`src/rtl/mips_cpu_pkg.sv`:
```
// -----------------------------------------------------------------------------
// mips_cpu_pkg
//   Shared types for the MIPS core multiply/divide unit and the decoder.
//   muldiv_op_t    : 3-bit operation code issued to the HI/LO unit.
//   muldiv_state_t : control FSM states of the multiply/divide unit.
// -----------------------------------------------------------------------------
package mips_cpu_pkg;

    typedef enum logic [2:0] {
        MULDIV_OP_NONE  = 3'd0,
        MULDIV_OP_MULT  = 3'd1,
        MULDIV_OP_MULTU = 3'd2,
        MULDIV_OP_DIV   = 3'd3,
        MULDIV_OP_DIVU  = 3'd4,
        MULDIV_OP_MTHI  = 3'd5,
        MULDIV_OP_MTLO  = 3'd6
    } muldiv_op_t;

    typedef enum logic [1:0] {
        MULDIV_ST_IDLE = 2'd0,
        MULDIV_ST_MUL  = 2'd1,
        MULDIV_ST_DIV  = 2'd2,
        MULDIV_ST_FIX  = 2'd3
    } muldiv_state_t;

    // Signed variants iterate on operand magnitudes and need a sign fix-up.
    function automatic logic muldiv_op_is_signed(input muldiv_op_t op);
        return (op == MULDIV_OP_MULT) || (op == MULDIV_OP_DIV);
    endfunction

endpackage

```
`src/rtl/mips_cpu_muldiv_core_iter.sv`:
```
// -----------------------------------------------------------------------------
// mips_cpu_muldiv_core_iter
//   Iterative unsigned datapath: one shift-add multiply step or one restoring
//   divide step per enabled clock, plus the iteration counter.
//   Multiply: acc_hi accumulates, acc_lo holds the multiplier and shifts the
//             low product bits in; after WIDTH steps {acc_hi,acc_lo} = a*b.
//   Divide:   acc_hi is the partial remainder, acc_lo shifts the dividend out
//             and the quotient bits in; after WIDTH steps acc_lo = a/b,
//             acc_hi = a%b.
// Ports
//   clk_i, reset_i  clock, synchronous active-high reset
//   en_i            clock enable; nothing changes while low
//   load_i          start a new operation with a_mag_i / b_mag_i
//   mode_div_i      operation kind captured at load (1 = divide)
//   step_i          perform one iteration
//   acc_hi_o/lo_o   accumulator halves (result once last step done)
//   last_o          the current step is the final (WIDTH-th) one
// -----------------------------------------------------------------------------
module mips_cpu_muldiv_core_iter
    import mips_cpu_pkg::*;
#(
    parameter int WIDTH = 32
) (
    input  logic             clk_i,
    input  logic             reset_i,
    input  logic             en_i,
    input  logic             load_i,
    input  logic             mode_div_i,
    input  logic             step_i,
    input  logic [WIDTH-1:0] a_mag_i,
    input  logic [WIDTH-1:0] b_mag_i,
    output logic [WIDTH-1:0] acc_hi_o,
    output logic [WIDTH-1:0] acc_lo_o,
    output logic             last_o
);

    localparam int CNT_W = $clog2(WIDTH);

    logic [WIDTH-1:0] acc_hi_q;
    logic [WIDTH-1:0] acc_lo_q;
    logic [WIDTH-1:0] operand_q;
    logic [CNT_W-1:0] count_q;
    logic             mode_div_q;

    logic [WIDTH:0]   mul_sum_s;
    logic [WIDTH:0]   rem_shift_s;
    logic             div_ge_s;
    logic [WIDTH-1:0] div_rem_s;

    // One iteration of the shift-add multiplier and the restoring divider.
    always_comb begin
        mul_sum_s   = {1'b0, acc_hi_q} + ({1'b0, operand_q} & {(WIDTH+1){acc_lo_q[0]}});
        rem_shift_s = {acc_hi_q, acc_lo_q[WIDTH-1]};
        div_ge_s    = (rem_shift_s >= {1'b0, operand_q});
        // When the trial subtraction succeeds the result is below the divisor,
        // so a WIDTH-bit difference is exact.
        div_rem_s   = rem_shift_s[WIDTH-1:0] - operand_q;
    end

    // Accumulator, operand and counter registers.
    always_ff @(posedge clk_i) begin
        if (reset_i) begin
            acc_hi_q   <= {WIDTH{1'b0}};
            acc_lo_q   <= {WIDTH{1'b0}};
            operand_q  <= {WIDTH{1'b0}};
            count_q    <= {CNT_W{1'b0}};
            mode_div_q <= 1'b0;
        end else if (en_i) begin
            if (load_i) begin
                acc_hi_q   <= {WIDTH{1'b0}};
                acc_lo_q   <= a_mag_i;
                operand_q  <= b_mag_i;
                count_q    <= {CNT_W{1'b0}};
                mode_div_q <= mode_div_i;
            end else if (step_i) begin
                count_q <= count_q + CNT_W'(1);
                if (mode_div_q) begin
                    acc_hi_q <= div_ge_s ? div_rem_s : rem_shift_s[WIDTH-1:0];
                    acc_lo_q <= {acc_lo_q[WIDTH-2:0], div_ge_s};
                end else begin
                    acc_hi_q <= mul_sum_s[WIDTH:1];
                    acc_lo_q <= {mul_sum_s[0], acc_lo_q[WIDTH-1:1]};
                end
            end
        end
    end

    assign acc_hi_o = acc_hi_q;
    assign acc_lo_o = acc_lo_q;
    assign last_o   = (count_q == CNT_W'(WIDTH-1));

endmodule

```
`src/rtl/mips_cpu_muldiv_unit.sv`:
```
// -----------------------------------------------------------------------------
// mips_cpu_muldiv_unit
//   Multi-cycle HI/LO multiply/divide unit. Owns architectural HI and LO,
//   accepts operations through a valid/ready handshake and runs MULT/MULTU/
//   DIV/DIVU on the iterative datapath (mips_cpu_muldiv_core_iter), applying
//   the sign fix-up for signed operations in the FIX state.
// Ports
//   clk_i, reset_i   clock, synchronous active-high reset
//   clk_enable_i     all state advances only when high
//   op_valid_i       operation request; op_ready_o = !busy
//   op_i             muldiv_op_t operation code
//   op_a_i, op_b_i   Rs / Rt operands, latched at accept
//   busy_o           iterative operation in flight
//   done_o           one-cycle pulse after MULT/DIV updated HI/LO
//   hi_o, lo_o       architectural HI / LO
// Configuration
//   MIPS_MULDIV_FAST_MULT_EN: when defined, MULT/MULTU complete with a single
//   cycle multiplier (HI/LO written at accept, done the following cycle,
//   busy never raised). DIV/DIVU are iterative in both builds.
// -----------------------------------------------------------------------------
module mips_cpu_muldiv_unit
    import mips_cpu_pkg::*;
#(
    parameter int               WIDTH   = 32,
    parameter logic [WIDTH-1:0] DIV0_LO = '1
) (
    input  logic             clk_i,
    input  logic             reset_i,
    input  logic             clk_enable_i,
    input  logic             op_valid_i,
    output logic             op_ready_o,
    input  muldiv_op_t       op_i,
    input  logic [WIDTH-1:0] op_a_i,
    input  logic [WIDTH-1:0] op_b_i,
    output logic             busy_o,
    output logic             done_o,
    output logic [WIDTH-1:0] hi_o,
    output logic [WIDTH-1:0] lo_o
);

    muldiv_state_t    state_q;
    logic [WIDTH-1:0] hi_q;
    logic [WIDTH-1:0] lo_q;
    logic             busy_q;
    logic             done_q;
    logic             is_div_q;
    logic             div0_q;
    logic             prod_neg_q;
    logic             quo_neg_q;
    logic             rem_neg_q;
    logic [WIDTH-1:0] a_raw_q;

    logic             accept_s;
    logic             signed_op_s;
    logic             a_neg_s;
    logic             b_neg_s;
    logic             b_zero_s;
    logic [WIDTH-1:0] a_mag_s;
    logic [WIDTH-1:0] b_mag_s;
    logic             is_mul_op_s;
    logic             is_div_op_s;
    logic             core_load_s;
    logic             core_step_s;
    logic             core_last_s;
    logic [WIDTH-1:0] core_hi_s;
    logic [WIDTH-1:0] core_lo_s;

    logic [2*WIDTH-1:0] prod_s;
    logic [2*WIDTH-1:0] prod_fix_s;
    logic [WIDTH-1:0]   quo_fix_s;
    logic [WIDTH-1:0]   rem_fix_s;
    logic [WIDTH-1:0]   hi_d;
    logic [WIDTH-1:0]   lo_d;

`ifdef MIPS_MULDIV_FAST_MULT_EN
    logic [2*WIDTH-1:0] fast_a_s;
    logic [2*WIDTH-1:0] fast_b_s;
    logic [2*WIDTH-1:0] fast_prod_s;

    // Single-cycle product; the low 2*WIDTH bits of the sign-extended product
    // are the two's complement result for MULT.
    always_comb begin
        if (op_i == MULDIV_OP_MULT) begin
            fast_a_s = {{WIDTH{op_a_i[WIDTH-1]}}, op_a_i};
            fast_b_s = {{WIDTH{op_b_i[WIDTH-1]}}, op_b_i};
        end else begin
            fast_a_s = {{WIDTH{1'b0}}, op_a_i};
            fast_b_s = {{WIDTH{1'b0}}, op_b_i};
        end
        fast_prod_s = $unsigned(fast_a_s) * $unsigned(fast_b_s);
    end
`endif

    // Handshake decode and operand magnitudes for the iterative datapath.
    always_comb begin
        accept_s    = op_valid_i & ~busy_q & clk_enable_i;
        signed_op_s = muldiv_op_is_signed(op_i);
        a_neg_s     = signed_op_s & op_a_i[WIDTH-1];
        b_neg_s     = signed_op_s & op_b_i[WIDTH-1];
        b_zero_s    = (op_b_i == {WIDTH{1'b0}});
        a_mag_s     = a_neg_s ? (~op_a_i + WIDTH'(1)) : op_a_i;
        b_mag_s     = b_neg_s ? (~op_b_i + WIDTH'(1)) : op_b_i;
        is_mul_op_s = (op_i == MULDIV_OP_MULT) || (op_i == MULDIV_OP_MULTU);
        is_div_op_s = (op_i == MULDIV_OP_DIV) || (op_i == MULDIV_OP_DIVU);
`ifdef MIPS_MULDIV_FAST_MULT_EN
        core_load_s = accept_s & is_div_op_s & ~b_zero_s;
`else
        core_load_s = accept_s & (is_mul_op_s | (is_div_op_s & ~b_zero_s));
`endif
        core_step_s = (state_q == MULDIV_ST_MUL) || (state_q == MULDIV_ST_DIV);
    end

    mips_cpu_muldiv_core_iter #(
        .WIDTH (WIDTH)
    ) u_core_iter (
        .clk_i      (clk_i),
        .reset_i    (reset_i),
        .en_i       (clk_enable_i),
        .load_i     (core_load_s),
        .mode_div_i (is_div_op_s),
        .step_i     (core_step_s),
        .a_mag_i    (a_mag_s),
        .b_mag_i    (b_mag_s),
        .acc_hi_o   (core_hi_s),
        .acc_lo_o   (core_lo_s),
        .last_o     (core_last_s)
    );

    // Sign fix-up of the unsigned iteration result and divide-by-zero values.
    always_comb begin
        prod_s     = {core_hi_s, core_lo_s};
        prod_fix_s = prod_neg_q ? (~prod_s + (2*WIDTH)'(1)) : prod_s;
        quo_fix_s  = quo_neg_q ? (~core_lo_s + WIDTH'(1)) : core_lo_s;
        rem_fix_s  = rem_neg_q ? (~core_hi_s + WIDTH'(1)) : core_hi_s;
        if (div0_q) begin
            hi_d = a_raw_q;
            lo_d = DIV0_LO;
        end else if (is_div_q) begin
            hi_d = rem_fix_s;
            lo_d = quo_fix_s;
        end else begin
            hi_d = prod_fix_s[2*WIDTH-1:WIDTH];
            lo_d = prod_fix_s[WIDTH-1:0];
        end
    end

    // Control FSM with HI/LO, busy and done registers.
    always_ff @(posedge clk_i) begin
        if (reset_i) begin
            state_q    <= MULDIV_ST_IDLE;
            hi_q       <= {WIDTH{1'b0}};
            lo_q       <= {WIDTH{1'b0}};
            busy_q     <= 1'b0;
            done_q     <= 1'b0;
            is_div_q   <= 1'b0;
            div0_q     <= 1'b0;
            prod_neg_q <= 1'b0;
            quo_neg_q  <= 1'b0;
            rem_neg_q  <= 1'b0;
            a_raw_q    <= {WIDTH{1'b0}};
        end else if (clk_enable_i) begin
            done_q <= 1'b0;
            case (state_q)
                MULDIV_ST_IDLE: begin
                    if (accept_s) begin
                        case (op_i)
                            MULDIV_OP_MTHI: hi_q <= op_a_i;
                            MULDIV_OP_MTLO: lo_q <= op_a_i;
                            MULDIV_OP_MULT, MULDIV_OP_MULTU: begin
`ifdef MIPS_MULDIV_FAST_MULT_EN
                                hi_q   <= fast_prod_s[2*WIDTH-1:WIDTH];
                                lo_q   <= fast_prod_s[WIDTH-1:0];
                                done_q <= 1'b1;
`else
                                state_q    <= MULDIV_ST_MUL;
                                busy_q     <= 1'b1;
                                is_div_q   <= 1'b0;
                                div0_q     <= 1'b0;
                                prod_neg_q <= a_neg_s ^ b_neg_s;
`endif
                            end
                            MULDIV_OP_DIV, MULDIV_OP_DIVU: begin
                                // Divide by zero skips iteration entirely.
                                state_q   <= b_zero_s ? MULDIV_ST_FIX : MULDIV_ST_DIV;
                                busy_q    <= 1'b1;
                                is_div_q  <= 1'b1;
                                div0_q    <= b_zero_s;
                                quo_neg_q <= a_neg_s ^ b_neg_s;
                                rem_neg_q <= a_neg_s;
                                a_raw_q   <= op_a_i;
                            end
                            default: begin
                            end
                        endcase
                    end
                end
                MULDIV_ST_MUL, MULDIV_ST_DIV: begin
                    if (core_last_s) begin
                        state_q <= MULDIV_ST_FIX;
                    end
                end
                MULDIV_ST_FIX: begin
                    hi_q    <= hi_d;
                    lo_q    <= lo_d;
                    done_q  <= 1'b1;
                    busy_q  <= 1'b0;
                    state_q <= MULDIV_ST_IDLE;
                end
                default: begin
                    state_q <= MULDIV_ST_IDLE;
                    busy_q  <= 1'b0;
                end
            endcase
        end
    end

    assign op_ready_o = ~busy_q;
    assign busy_o     = busy_q;
    assign done_o     = done_q;
    assign hi_o       = hi_q;
    assign lo_o       = lo_q;

endmodule

```
`config.mk`:
```
export PLATFORM = ihp-sg13g2
export DESIGN_NAME = mips_cpu_muldiv_unit
export DESIGN_NICKNAME = d
export VERILOG_FILES = /design/src/rtl/mips_cpu_pkg.sv /design/src/rtl/mips_cpu_muldiv_core_iter.sv /design/src/rtl/mips_cpu_muldiv_unit.sv
export SDC_FILE = /design/constraint.sdc
export NUM_CORES = 1
export LEC_CHECK = 0
export ABC_AREA = 1
export ABC_CLOCK_PERIOD_IN_PS = 5700
export BUFFER_PORTS_ARGS = -buffer_cell sg13g2_buf_2
export CORE_MARGIN = 22
export CORE_UTILIZATION = 62
export CTS_BUF_LIST = sg13g2_buf_16
export CTS_CLUSTER_SIZE = 6
export DETAILED_ROUTE_END_ITERATION = 16
export PLACE_DENSITY_LB_ADDON = 0.3
export SYNTH_ARGS = -nofsm -noshare
export SYNTH_HDL_FRONTEND = slang
export SYNTH_SLANG_ARGS = --single-unit
```
`constraint.sdc`:
```
create_clock -name clk_i -period 5.7 [get_ports clk_i]
set_input_delay 1.14 -clock clk_i [delete_from_list [all_inputs] [get_ports clk_i]]
set_output_delay 1.14 -clock clk_i [all_outputs]
set_load 0.02 [all_outputs]
```
; Word level (Yosys, flattened, before mapping)
; Cells that the tools add are included.
[word_totals]
register_bits = 207
in_bits = 71
output_inout_bits = 67
ramBits = 0
n_memories = 0
wordCells = 114
latch_bits = 0
rom_bits = 0
[classes]
mux = 35
div = 0
n_addsub = 8
n_eq_ne = 16
magnitude_cmp = 1
n_mul = 0
n_bitwise = 16
shift = 0
reduce_logical = 22
[op_table]
columns = operator, n
row1 = two-way mux 32 bit, 19
row2 = "adder 32 x 1 -> 32 bit, second input constant", 4
row3 = inverter 32 bit, 4
row4 = case mux 32 bit (2 select lines), 2
row5 = "adder 64 x 1 -> 64 bit, second input constant", 1
row6 = two-way mux 64 bit, 1
row7 = inverter 64 bit, 1
row8 = adder 32 x 33 -> 33 bit, 1
row9 = AND 32 x 33 -> 33 bit, 1
row10 = >= comparator 33 x 32 -> 1 bit, 1
row11 = zero test 32 bit, 1
row12 = subtractor 32 bit, 1
row13 = AND reduction 4 bit, 7
row14 = two-way mux 5 bit, 2
row15 = "inequality test 2 bit, second input constant", 5
row16 = "equality test 3 bit, second input constant", 3
row17 = AND 1 bit, 6
row18 = "equality test 3 x 2 -> 1 bit, second input constant", 2
row19 = case mux 1 bit (2 select lines), 3
row20 = case mux 2 bit (3 select lines), 1
row21 = nonzero test 2 bit, 3
row22 = OR reduction 2 bit, 3
row23 = "adder 5 x 1 -> 5 bit, second input constant", 1
row24 = "equality test 5 bit, second input constant", 1
row25 = other kinds (14), 24

; Depth between registers and ports, before layout
; Gate-level depths: netlist of run 1.
[depth]
ltp_word = 7
depth_mapped = 44
depth_no_buf = 40

; By module
; From an unflattened synthesis of run 1, not the netlist that was laid out.
[hier_totals]
hier_cells = 2500
area_unflattened_um2 = 30715.8
[by_module_without_submodules]
columns = module, n_inst, cells_per_inst, area_each_um2, seq_area_each_um2
row1 = mips_cpu_muldiv_core_iter, 1, 1287, 15694.4, 4996.9
row2 = mips_cpu_muldiv_unit, 1, 1213, 15021.4, 5143.8

; Worst setup path before layout of run 1
; No wires, ideal clock.
[synth_timing]
path_kind = input to register
from = input port op_b_i[0]
to = register u_core_iter.acc_hi_q[15] (netlist: u_core_iter.acc_hi_o[15])
n_path_buf = 4
path_slack_ns = 1.354
setup_time_ns = 0.126
t_arrival_ns = 4.220
t_required_ns = 5.574
stages = 44
path_cell_list = nor2_1 nand3_1 nor2_1 nand2_2 nor2_1 nand3_1 nor2_1 nand2_1 nor2_1 nand2_1 nor2_1 inv_1 nor2_1 inv_1 nor3_2 nand2_2 nor3_1 nand2_2 (+8 left out) nor2_1 nand2_2 nor2_1 nand2_1 nand2_1 nand2_1 nand2_2 buf_16 a21oi_2 buf_8 inv_16 nor2_2 buf_8 inv_8 buf_8 a21oi_1 o21ai_1 a21oi_1
[synth_lines]
columns = element, line
row1 = from (decl), mips_cpu_muldiv_unit.sv:34  ; input logic [WIDTH-1:0] op_b_i,
row2 = to (signal assigned), mips_cpu_muldiv_core_iter.sv:63  ; acc_hi_q <= {WIDTH{1'b0}};
row3 = to (signal assigned), mips_cpu_muldiv_core_iter.sv:70  ; acc_hi_q <= {WIDTH{1'b0}};
row4 = to (signal assigned), mips_cpu_muldiv_core_iter.sv:78  ; acc_hi_q <= div_ge_s ? div_rem_s : rem_shift_s[WIDTH-1:0];
row5 = to (decl), mips_cpu_muldiv_core_iter.sv:39  ; logic [WIDTH-1:0] acc_hi_q;

; Final worst setup path of run 1
[layout_timing]
from = input port op_b_i[0]
to = register u_core_iter.acc_lo_q[10] (netlist: u_core_iter.acc_lo_o[10])
[layout_via]
elab_chain_cells = 7
elab_cells_between_ends = 8
cone_classes = mux (1) / bitwise (4) / reduce/logical (3)
[layout_rtl]
columns = element, line
row1 = zero test 32 bit (*), mips_cpu_muldiv_unit.sv:100  ; b_zero_s = (op_b_i == {WIDTH{1'b0}});
row2 = inverter 1 bit (*), mips_cpu_muldiv_unit.sv:108  ; core_load_s = accept_s & (is_mul_op_s | (is_div_op_s & ~b_zero_s));
row3 = AND 1 bit (*), mips_cpu_muldiv_unit.sv:108
row4 = OR 1 bit (*), mips_cpu_muldiv_unit.sv:108
row5 = AND 1 bit (*), mips_cpu_muldiv_unit.sv:108
row6 = nonzero test 2 bit (no line), n/a
row7 = AND reduction 2 bit (no line), n/a
row8 = to (signal assigned), mips_cpu_muldiv_core_iter.sv:71  ; acc_lo_q <= a_mag_i;
row9 = to (signal assigned), mips_cpu_muldiv_core_iter.sv:79  ; acc_lo_q <= {acc_lo_q[WIDTH-2:0], div_ge_s};
row10 = to (signal assigned), mips_cpu_muldiv_core_iter.sv:82  ; acc_lo_q <= {mul_sum_s[0], acc_lo_q[WIDTH-1:1]};
row11 = to (decl), mips_cpu_muldiv_core_iter.sv:40  ; logic [WIDTH-1:0] acc_lo_q;
; Mark *: on every way between the ends. The rest lies on a longest branch, timed or not.
; A chain may end at the register's enable or synchronous reset.

==> results.json, run 1 <==
{
  "dp.cells": 2784,
  "ir_drop_v": 0.00821,
  "status": "finished clean",
  "antenna_left": 0,
  "finalSetupViolations": 0,
  "wl_per_cell_um": 25.6,
  "crit_buf_inv": 8,
  "final_common_cell": "a21oi_1",
  "tapCellCount": 0,
  "antennaDiodeCount": 0,
  "crit_top_cell": "nor2_1",
  "grt.total_usage_pct": 13.1,
  "grt_pass1_vias": 16600,
  "fmax_mhz": 196,
  "synth.avg_cell_area_sq_um": 12.5,
  "drive_gt1_share_pct": 8.89,
  "power_density_nw_per_um2": 131,
  "yosysSeqAreaShare_pct": 32.7,
  "cap_violations": 0,
  "nNetsFinal": 2901,
  "syn_area_sq_um": 31000,
  "cts.sinks": 207,
  "drc": 0,
  "worstPathArrival_ns": 5.25,
  "cp-end-kind": "register",
  "firstDrtPassIters": 5,
  "crit_type": "in2reg",
  "ys_warn_count": 1,
  "cts_root_buffer": "buf_16",
  "die_area_sq_um": 71600,
  "critPathTopFamily": "simple AND/OR/NAND/NOR gates",
  "gp_congestion": 0.554,
  "cts.reportedPaths.clkPinSlew_ns": 0.02,
  "crit_fanout": 8,
  "hpwl_mm": 57.7,
  "critPathSlowestCell": "a21oi_2",
  "netlist_instances": 2474,
  "htreeDepth": 3,
  "ys_ff_latch": 207,
  "p_leak_uw": 1.10,
  "crit_required_ns": 5.84,
  "fin_crit_sh_pct": 89.7,
  "synthToLayoutAreaGrowth_pct": 10.3,
  "hp-class": "reg2reg",
  "fp.dieW_um": 268,
  "core_sq_um": 48900,
  "slew_violations": 0,
  "grt_first_pass_wirelength_mm": 113,
  "final_cells": 2834,
  "rsz0062_at_grt": "no",
  "wl_mm": 72.5,
  "cts_buffer_depth": 3,
  "synth_top_area_share_pct": 32.7,
  "die_h_um": 268,
  "worst_slew_pin_slew_ns": 0.369,
  "via_per_inst": 6.24,
  "fin_setup_tns_ns": 0,
  "portBuffers": 137,
  "holdWs_ns": 0.292,
  "synth_largest_area_cell": "dfrbpq_1",
  "top_level_ports": 138,
  "grt_overflow": 0,
  "slowest_delay_ns": 0.20,
  "ys_types": 39,
  "design_power_total_uw": 4480,
  "cts_tree": "done",
  "period_needed_ns": 5.11,
  "critPathLaunchType": "input pin",
  "reg2reg_setup_slack_ns": 1.40,
  "hold_viol": 0,
  "vias": 17700,
  "clk_latency_ns": 0.26,
  "start_util_pct": 63.4,
  "final_cell_mix": "a21oi_1, nand2_1, o21ai_1",
  "first_iter_violations": 1395,
  "drv_fanout": 0,
  "grt_max_degree": 9,
  "cts-buffers-inserted": 44,
  "antenna_found_initial": 0,
  "rows": 58,
  "skew_ns": 0.00705,
  "synth_area_leaders": "dfrbpq_1, a21oi_1, o21ai_1",
  "relSlewSlack_pct": 85.3
}
==> through the flow <==
step / area (sq um) / setup slack (ns) / utilization (%)
final: 34200 / 0.585 / 69.9
after global routing: 34200 / 0.0261 / 69.9
after CTS: 34200 / 0.558 / 69.9
after detailed placement: 32000 / 0.303 / 65.3
after global placement: 32000 / 0.450 / 65.3
after floorplan: 32500 / 1.35 / -
==> power breakdown <==
| group | total (uW) | internal [uW] | switching, uW |
|---|---|---|---|
| registers | 2110 | 2070 | 41.3 |
| logic | 594 | 190 | 404 |
| clock network | 1780 | 1250 | 533 |
==> cells in the mapped netlist (all sizes together) <==
master	count
a21o	12
a21oi	423
a221oi	3
a22oi	11
and2	5
and3	2
buf	224
dfrbpq	207
dlygate4sd2	4
inv	225
nand2	384
nand2b	62
nand3	130
nand3b	7
nand4	8
nor2	194
nor2b	27
nor3	56
nor4	5
o21ai	363
or2	4
or4	1
tiehi	1
xnor2	95
xor2	21
==> metal layers <==
metal / wire [um] / GRT usage, %
Metal2: 35200 / 32.2
Metal3: 32000 / 20.6
Metal4: 5310 / 0.685
Metal5: 32 / 0
==> kinds of logic after synthesis <==
group                  share of synthesized area (%)
AND/OR/NAND/NOR                                 23.2
AO/OA/AOI/OAI                                   24.1
XOR/XNOR                                        5.43
other                                         0.0234
buffers and inverters                           14.6
flip-flops                                      32.7
==> final timing paths <==
kind / endpoint / cells after the start / start
setup / recovery: u_core_iter.acc_lo_o[10] / 41 / op_b_i[0]
hold / removal: a_raw_q[8] / 2 / a_raw_q[8]
setup reg to reg: u_core_iter.acc_hi_o[9] / 39 / u_core_iter.acc_lo_o[31]
hold reg to reg: a_raw_q[8] / 2 / a_raw_q[8]
==> final cells by class <==
type / count / area (sq um)
tie cells: 207 / 1500
clock buffers: 49 / 2220
clock inverters: 1 / 10.9
inverters: 225 / 1320
flip-flops and latches: 207 / 10100
multi-input cells: 1813 / 16300
repair buffers: 332 / 2660
fillers: 2513 / 14700
==> worst min-delay path, stage by stage, from the launching register on <==
cell	delay [ns]
dfrbpq_1	0.16
inv_1	0.04
a21oi_1	0.05
==> what timing repair did <==
item                                    CTS  global route
endpoints found under the setup margin    0             6
hold buffers                              0             0
setup buffers                             0             0
hold endpoints to repair                  0             0
gates resized for setup                   0             1
==> sequential cells by signal, indices dropped and copies added, names as in the netlist, 2 cells and up <==
name,cells
a_raw_q,32
hi_o,32
lo_o,32
state_q,2
u_core_iter.acc_hi_o,32
u_core_iter.acc_lo_o,32
u_core_iter.count_q,5
u_core_iter.operand_q,32
(Power assumes the default switching activity.)
==> run 2: changes to the inputs <==
--- a/config.mk
+++ b/config.mk
@@ -8,7 +8,7 @@
 export ABC_AREA = 1
 export ABC_CLOCK_PERIOD_IN_PS = 5700
 export BUFFER_PORTS_ARGS = -buffer_cell sg13g2_buf_2
-export CORE_MARGIN = 22
+export CORE_MARGIN = 20
 export CORE_UTILIZATION = 62
 export CTS_BUF_LIST = sg13g2_buf_16
 export CTS_CLUSTER_SIZE = 6
==> run 2 against run 1 <==
Fmax is 0.20% lower. Final cell count hardly changed. Worst setup slack worse by 0.010 ns. Flip-flop and latch count stayed put. Design area hardly changed. Sequential power hardly changed. Largest cell class unchanged.
==> results.json, run 2 (synthesis gave the netlist of run 1 again) <==
{
  "synthToLayoutAreaGrowth_pct": 10.3,
  "cts.sinks": 207,
  "antenna_left": 0,
  "final_cell_mix": "a21oi_1, nand2_1, o21ai_1",
  "rows": 58,
  "start_util_pct": 63.4,
  "metal4_length_mm": 5.02,
  "nNetsFinal": 2900,
  "grt.total_usage_pct": 13.3,
  "clk_latency_ns": 0.26,
  "skew_ns": 0.00831,
  "antenna_found_initial": 0,
  "worstPathArrival_ns": 5.25,
  "grt_first_pass_wirelength_mm": 110,
  "cts.reportedPaths.clkPinSlew_ns": 0.02,
  "first_iter_violations": 1242,
  "final_area_sq_um": 34200,
  "ir_drop_v": 0.00396,
  "drive_gt1_share_pct": 8.93,
  "critPathLaunchType": "input pin",
  "critPathSlowestCell": "a21oi_2",
  "fmax_mhz": 195,
  "cts_tree": "done",
  "wl_per_cell_um": 25.0,
  "slowest_delay_ns": 0.23,
  "crit_fanout": 8,
  "grt_max_degree": 9,
  "dp.cells": 2783,
  "top_level_ports": 138,
  "die_area_sq_um": 69500,
  "hpwl_mm": 57.0,
  "cap_violations": 0,
  "drc": 0,
  "setup_ws_ns": 0.575,
  "dpl_cell_area_sq_um": 31900,
  "htreeDepth": 3,
  "cts_root_buffer": "buf_16",
  "pre_cts_ws_ns": 0.268,
  "wl_mm": 71.0,
  "grt_pass1_vias": 16600,
  "firstDrtPassIters": 5,
  "antennaDiodeCount": 0,
  "worst_slew_pin_slew_ns": 0.353,
  "critPathTopFamily": "simple AND/OR/NAND/NOR gates",
  "relSlewSlack_pct": 85.9,
  "period_needed_ns": 5.12,
  "status": "finished clean",
  "fp.dieW_um": 264,
  "grt_overflow": 0,
  "die_h_um": 264,
  "crit_type": "in2reg",
  "hp-class": "reg2reg",
  "fin_crit_sh_pct": 89.9,
  "power_density_nw_per_um2": 131,
  "gp_congestion": 0.530,
  "highest_layer": "Metal5",
  "finalSetupViolations": 0,
  "slew_violations": 0,
  "p_leak_uw": 1.10,
  "final_cells": 2833,
  "crit_buf_inv": 8,
  "core_sq_um": 48900,
  "wl_metal2_mm": 34.9,
  "cp-end-kind": "register",
  "wl_metal3_mm": 31.0,
  "crit_top_cell": "nor2_1",
  "hold_viol": 0,
  "cts_buffer_depth": 3,
  "tapCellCount": 0,
  "portBuffers": 137,
  "vias": 17600,
  "rsz0062_at_grt": "no",
  "crit_required_ns": 5.82,
  "cts-buffers-inserted": 44,
  "cts_setup_buffers": 0,
  "fin_setup_tns_ns": 0,
  "final_common_cell": "a21oi_1",
  "drv_fanout": 0,
  "holdWs_ns": 0.292,
  "via_per_inst": 6.21
}
run 2: through the flow:
stage	util [%]	total power, uW
floorplan	-	2600
global placement	65.3	2670
detailed placement	65.3	2690
CTS	69.8	4470
global route	69.9	4610
finish	69.9	4480
run 2: worst reg2reg max path: cells and delay by family, from the launching register on:
family | cells | stage delay (ns)
buffers and inverters | 3 | 0.14
AOI/OAI and AO/OA | 3 | 0.36
xor gates and xnor gates | 1 | 0.11
DFF | 1 | 0.27
and+or+nand+nor | 32 | 3.29
run 2: power by group:
| part | internal (uW) | switching [uW] |
|---|---|---|
| Combinational | 189 | 401 |
| Clock | 1250 | 531 |
| Sequential | 2070 | 40.8 |
run 2: worst paths after layout:
path | cells past startpoint | from | slack (ns) | to
worst max-delay path | 41 | op_b_i[0] | 0.58 | u_core_iter.acc_hi_o[12]
worst max register to register | 39 | u_core_iter.acc_lo_o[0] | 1.41 | hi_o[28]
worst min-delay path | 2 | a_raw_q[6] | 0.29 | a_raw_q[6]
worst min register to register | 2 | a_raw_q[6] | 0.29 | a_raw_q[6]
run 2: metal layers:
| layer | track usage (%) | vias to the layer above |
|---|---|---|
| Metal3 | 20.5 | 785 |
| Metal2 | 33.6 | 7980 |
| Metal1 | - | 8818 |
| Metal5 | 0 | - |
| Metal4 | 0.432 | 8 |
run 2: final cells by class:
class                           instances  area (sq um)
Inverter                              225          1320
Tie cell                              207          1500
Clock inverter                          1          10.9
Multi-Input combinational cell       1813         16300
Fill cell                            2491         14800
Sequential cell                       207         10100
Clock buffer                           49          2220
Timing Repair Buffer                  331          2650
run 2: timing repair:
action,4_1_cts,5_1_grt
setup endpoints to repair,0,3
gates resized for setup,0,2
hold buffers,0,0
==> run 3: changes to the inputs <==
--- a/config.mk
+++ b/config.mk
@@ -8,12 +8,13 @@
 export ABC_AREA = 1
 export ABC_CLOCK_PERIOD_IN_PS = 5700
 export BUFFER_PORTS_ARGS = -buffer_cell sg13g2_buf_2
+export CAP_MARGIN = 20
 export CORE_MARGIN = 20
 export CORE_UTILIZATION = 62
 export CTS_BUF_LIST = sg13g2_buf_16
 export CTS_CLUSTER_SIZE = 6
 export DETAILED_ROUTE_END_ITERATION = 16
-export PLACE_DENSITY_LB_ADDON = 0.3
+export PLACE_DENSITY_LB_ADDON = 0.1
 export SYNTH_ARGS = -nofsm -noshare
 export SYNTH_HDL_FRONTEND = slang
 export SYNTH_SLANG_ARGS = --single-unit
==> run 3 against run 2 <==
Wire length grew 0.28%. Fmax grew 2.6%. Worst setup slack improved by 0.13 ns. Clock-buffer cell count unchanged. Flip-flop and latch count unchanged. Largest power group unchanged. Final cell count increased by 0.28%. Design area grew 0.23%. Combinational power increased by 0.7%. Clock skew barely moved. Critical path type unchanged. Critical path depth is the same. Sequential power about the same.
==> results.json, run 3 (synthesis gave the netlist of run 1 again) <==
{
  "cts.reportedPaths.clkPinSlew_ns": 0.02,
  "via_per_inst": 6.09,
  "tapCellCount": 0,
  "power_density_nw_per_um2": 131,
  "post_cts_resized": 0,
  "status": "finished clean",
  "setup_ws_ns": 0.705,
  "die_area_sq_um": 69500,
  "drive_gt1_share_pct": 8.94,
  "grt_pass1_vias": 16300,
  "relSlewSlack_pct": 86.0,
  "start_util_pct": 63.4,
  "drv_fanout": 0,
  "core_sq_um": 48900,
  "ctsHoldBuffers": 0,
  "synthToLayoutAreaGrowth_pct": 10.5,
  "cts_root_buffer": "buf_16",
  "crit_top_cell": "nor2_1",
  "skew_ns": 0.00846,
  "cts-buffers-inserted": 44,
  "worst_slew_pin_slew_ns": 0.351,
  "pre_cts_ws_ns": 0.488,
  "grt.total_usage_pct": 13.2,
  "gp_congestion": 0.547,
  "nFillCells": 2498,
  "cp-end-kind": "register",
  "nNetsFinal": 2908,
  "cts_setup_buffers": 0,
  "critPathLaunchType": "input pin",
  "final_cell_mix": "a21oi_1, nand2_1, o21ai_1",
  "top_level_ports": 138,
  "fmax_mhz": 200,
  "rsz0062_at_grt": "no",
  "critPathTopFamily": "simple AND/OR/NAND/NOR gates",
  "ir_drop_v": 0.00450,
  "cts.sinks": 207,
  "fin_setup_tns_ns": 0,
  "crit_type": "in2reg",
  "antenna_left": 0,
  "grt_overflow": 0,
  "grt_max_degree": 9,
  "fp.dieW_um": 264,
  "drc": 0,
  "htreeDepth": 3,
  "grt_first_pass_wirelength_mm": 109,
  "period_needed_ns": 5.00,
  "antenna_found_initial": 0,
  "crit_required_ns": 5.83,
  "clk_latency_ns": 0.26,
  "metal4_length_mm": 4.92,
  "portBuffers": 137,
  "rows": 58,
  "antennaDiodeCount": 0,
  "hp-class": "reg2reg",
  "slew_violations": 0,
  "highest_layer": "Metal4",
  "final_common_cell": "a21oi_1",
  "wl_mm": 71.2,
  "die_h_um": 264,
  "cap_violations": 0,
  "firstDrtPassIters": 5,
  "slowest_delay_ns": 0.18,
  "worstPathArrival_ns": 5.13,
  "fin_crit_sh_pct": 87.6,
  "wl_metal3_mm": 31.0,
  "wl_per_cell_um": 25.0,
  "crit_fanout": 8,
  "p_leak_uw": 1.10,
  "first_iter_violations": 1033,
  "critPathSlowestCell": "nor2_1",
  "crit_buf_inv": 8,
  "finalSetupViolations": 0,
  "cts_buffer_depth": 3,
  "vias": 17300,
  "hpwl_mm": 57.3,
  "hold_viol": 0,
  "cts_tree": "done",
  "wl_metal2_mm": 35.3
}
[run 3: final cells by class]
cell class	instances	area [sq um]	share of cell area, %
sequential	207	10100	29.6
clock inverter	1	10.9	0.0318
timing repair buffer	339	2730	7.98
tie	207	1500	4.38
multi-input combinational	1813	16300	47.7
inverter	225	1320	3.84
clock buffer	49	2220	6.49
[run 3: per-stage QoR]
step / instances / instance area, sq um / hold WS, ns / util, % / total power, uW
floorplan: 2680 / 32500 / 0.269 / - / 2600
global placement: 2791 / 32000 / 0.280 / 65.5 / 2680
detailed placement: 2791 / 32000 / 0.283 / 65.5 / 2700
CTS: 2841 / 34300 / 0.290 / 70.0 / 4470
global route: 2841 / 34300 / 0.304 / 70.0 / 4610
finish: 2841 / 34300 / 0.287 / 70.0 / 4480
[run 3: power by group]
part | switching [uW] | internal, uW | total [uW]
registers | 40.7 | 2070 | 2110
clock network | 531 | 1250 | 1780
logic | 402 | 193 | 595
total | 974 | 3510 | 4480
[run 3: path summary, 6_finish.rpt]
path,slack (ns),cells past startpoint,startpoint,endpoint
max,0.70,41,op_b_i[0],u_core_iter.acc_lo_o[8]
min,0.29,2,a_raw_q[15],a_raw_q[15]
max reg2reg,1.33,39,u_core_iter.acc_lo_o[0],hi_o[31]
min reg2reg,0.29,2,a_raw_q[15],a_raw_q[15]
[run 3: metal layers]
metal   vias up  GRT usage, %
Metal5        -             0
Metal4        0         0.739
Metal3      735          20.6
Metal2     7728          33.1
Metal1     8827             -
[run 3: worst register-to-register path, delay by kind of cell, from the launching register on]
| family | cells | stage delay, ns |
|---|---|---|
| AOI/OAI and AO/OA | 2 | 0.15 |
| DFF | 1 | 0.26 |
| and+or+nand+nor | 33 | 3.53 |
| buffers and inverters | 4 | 0.31 |
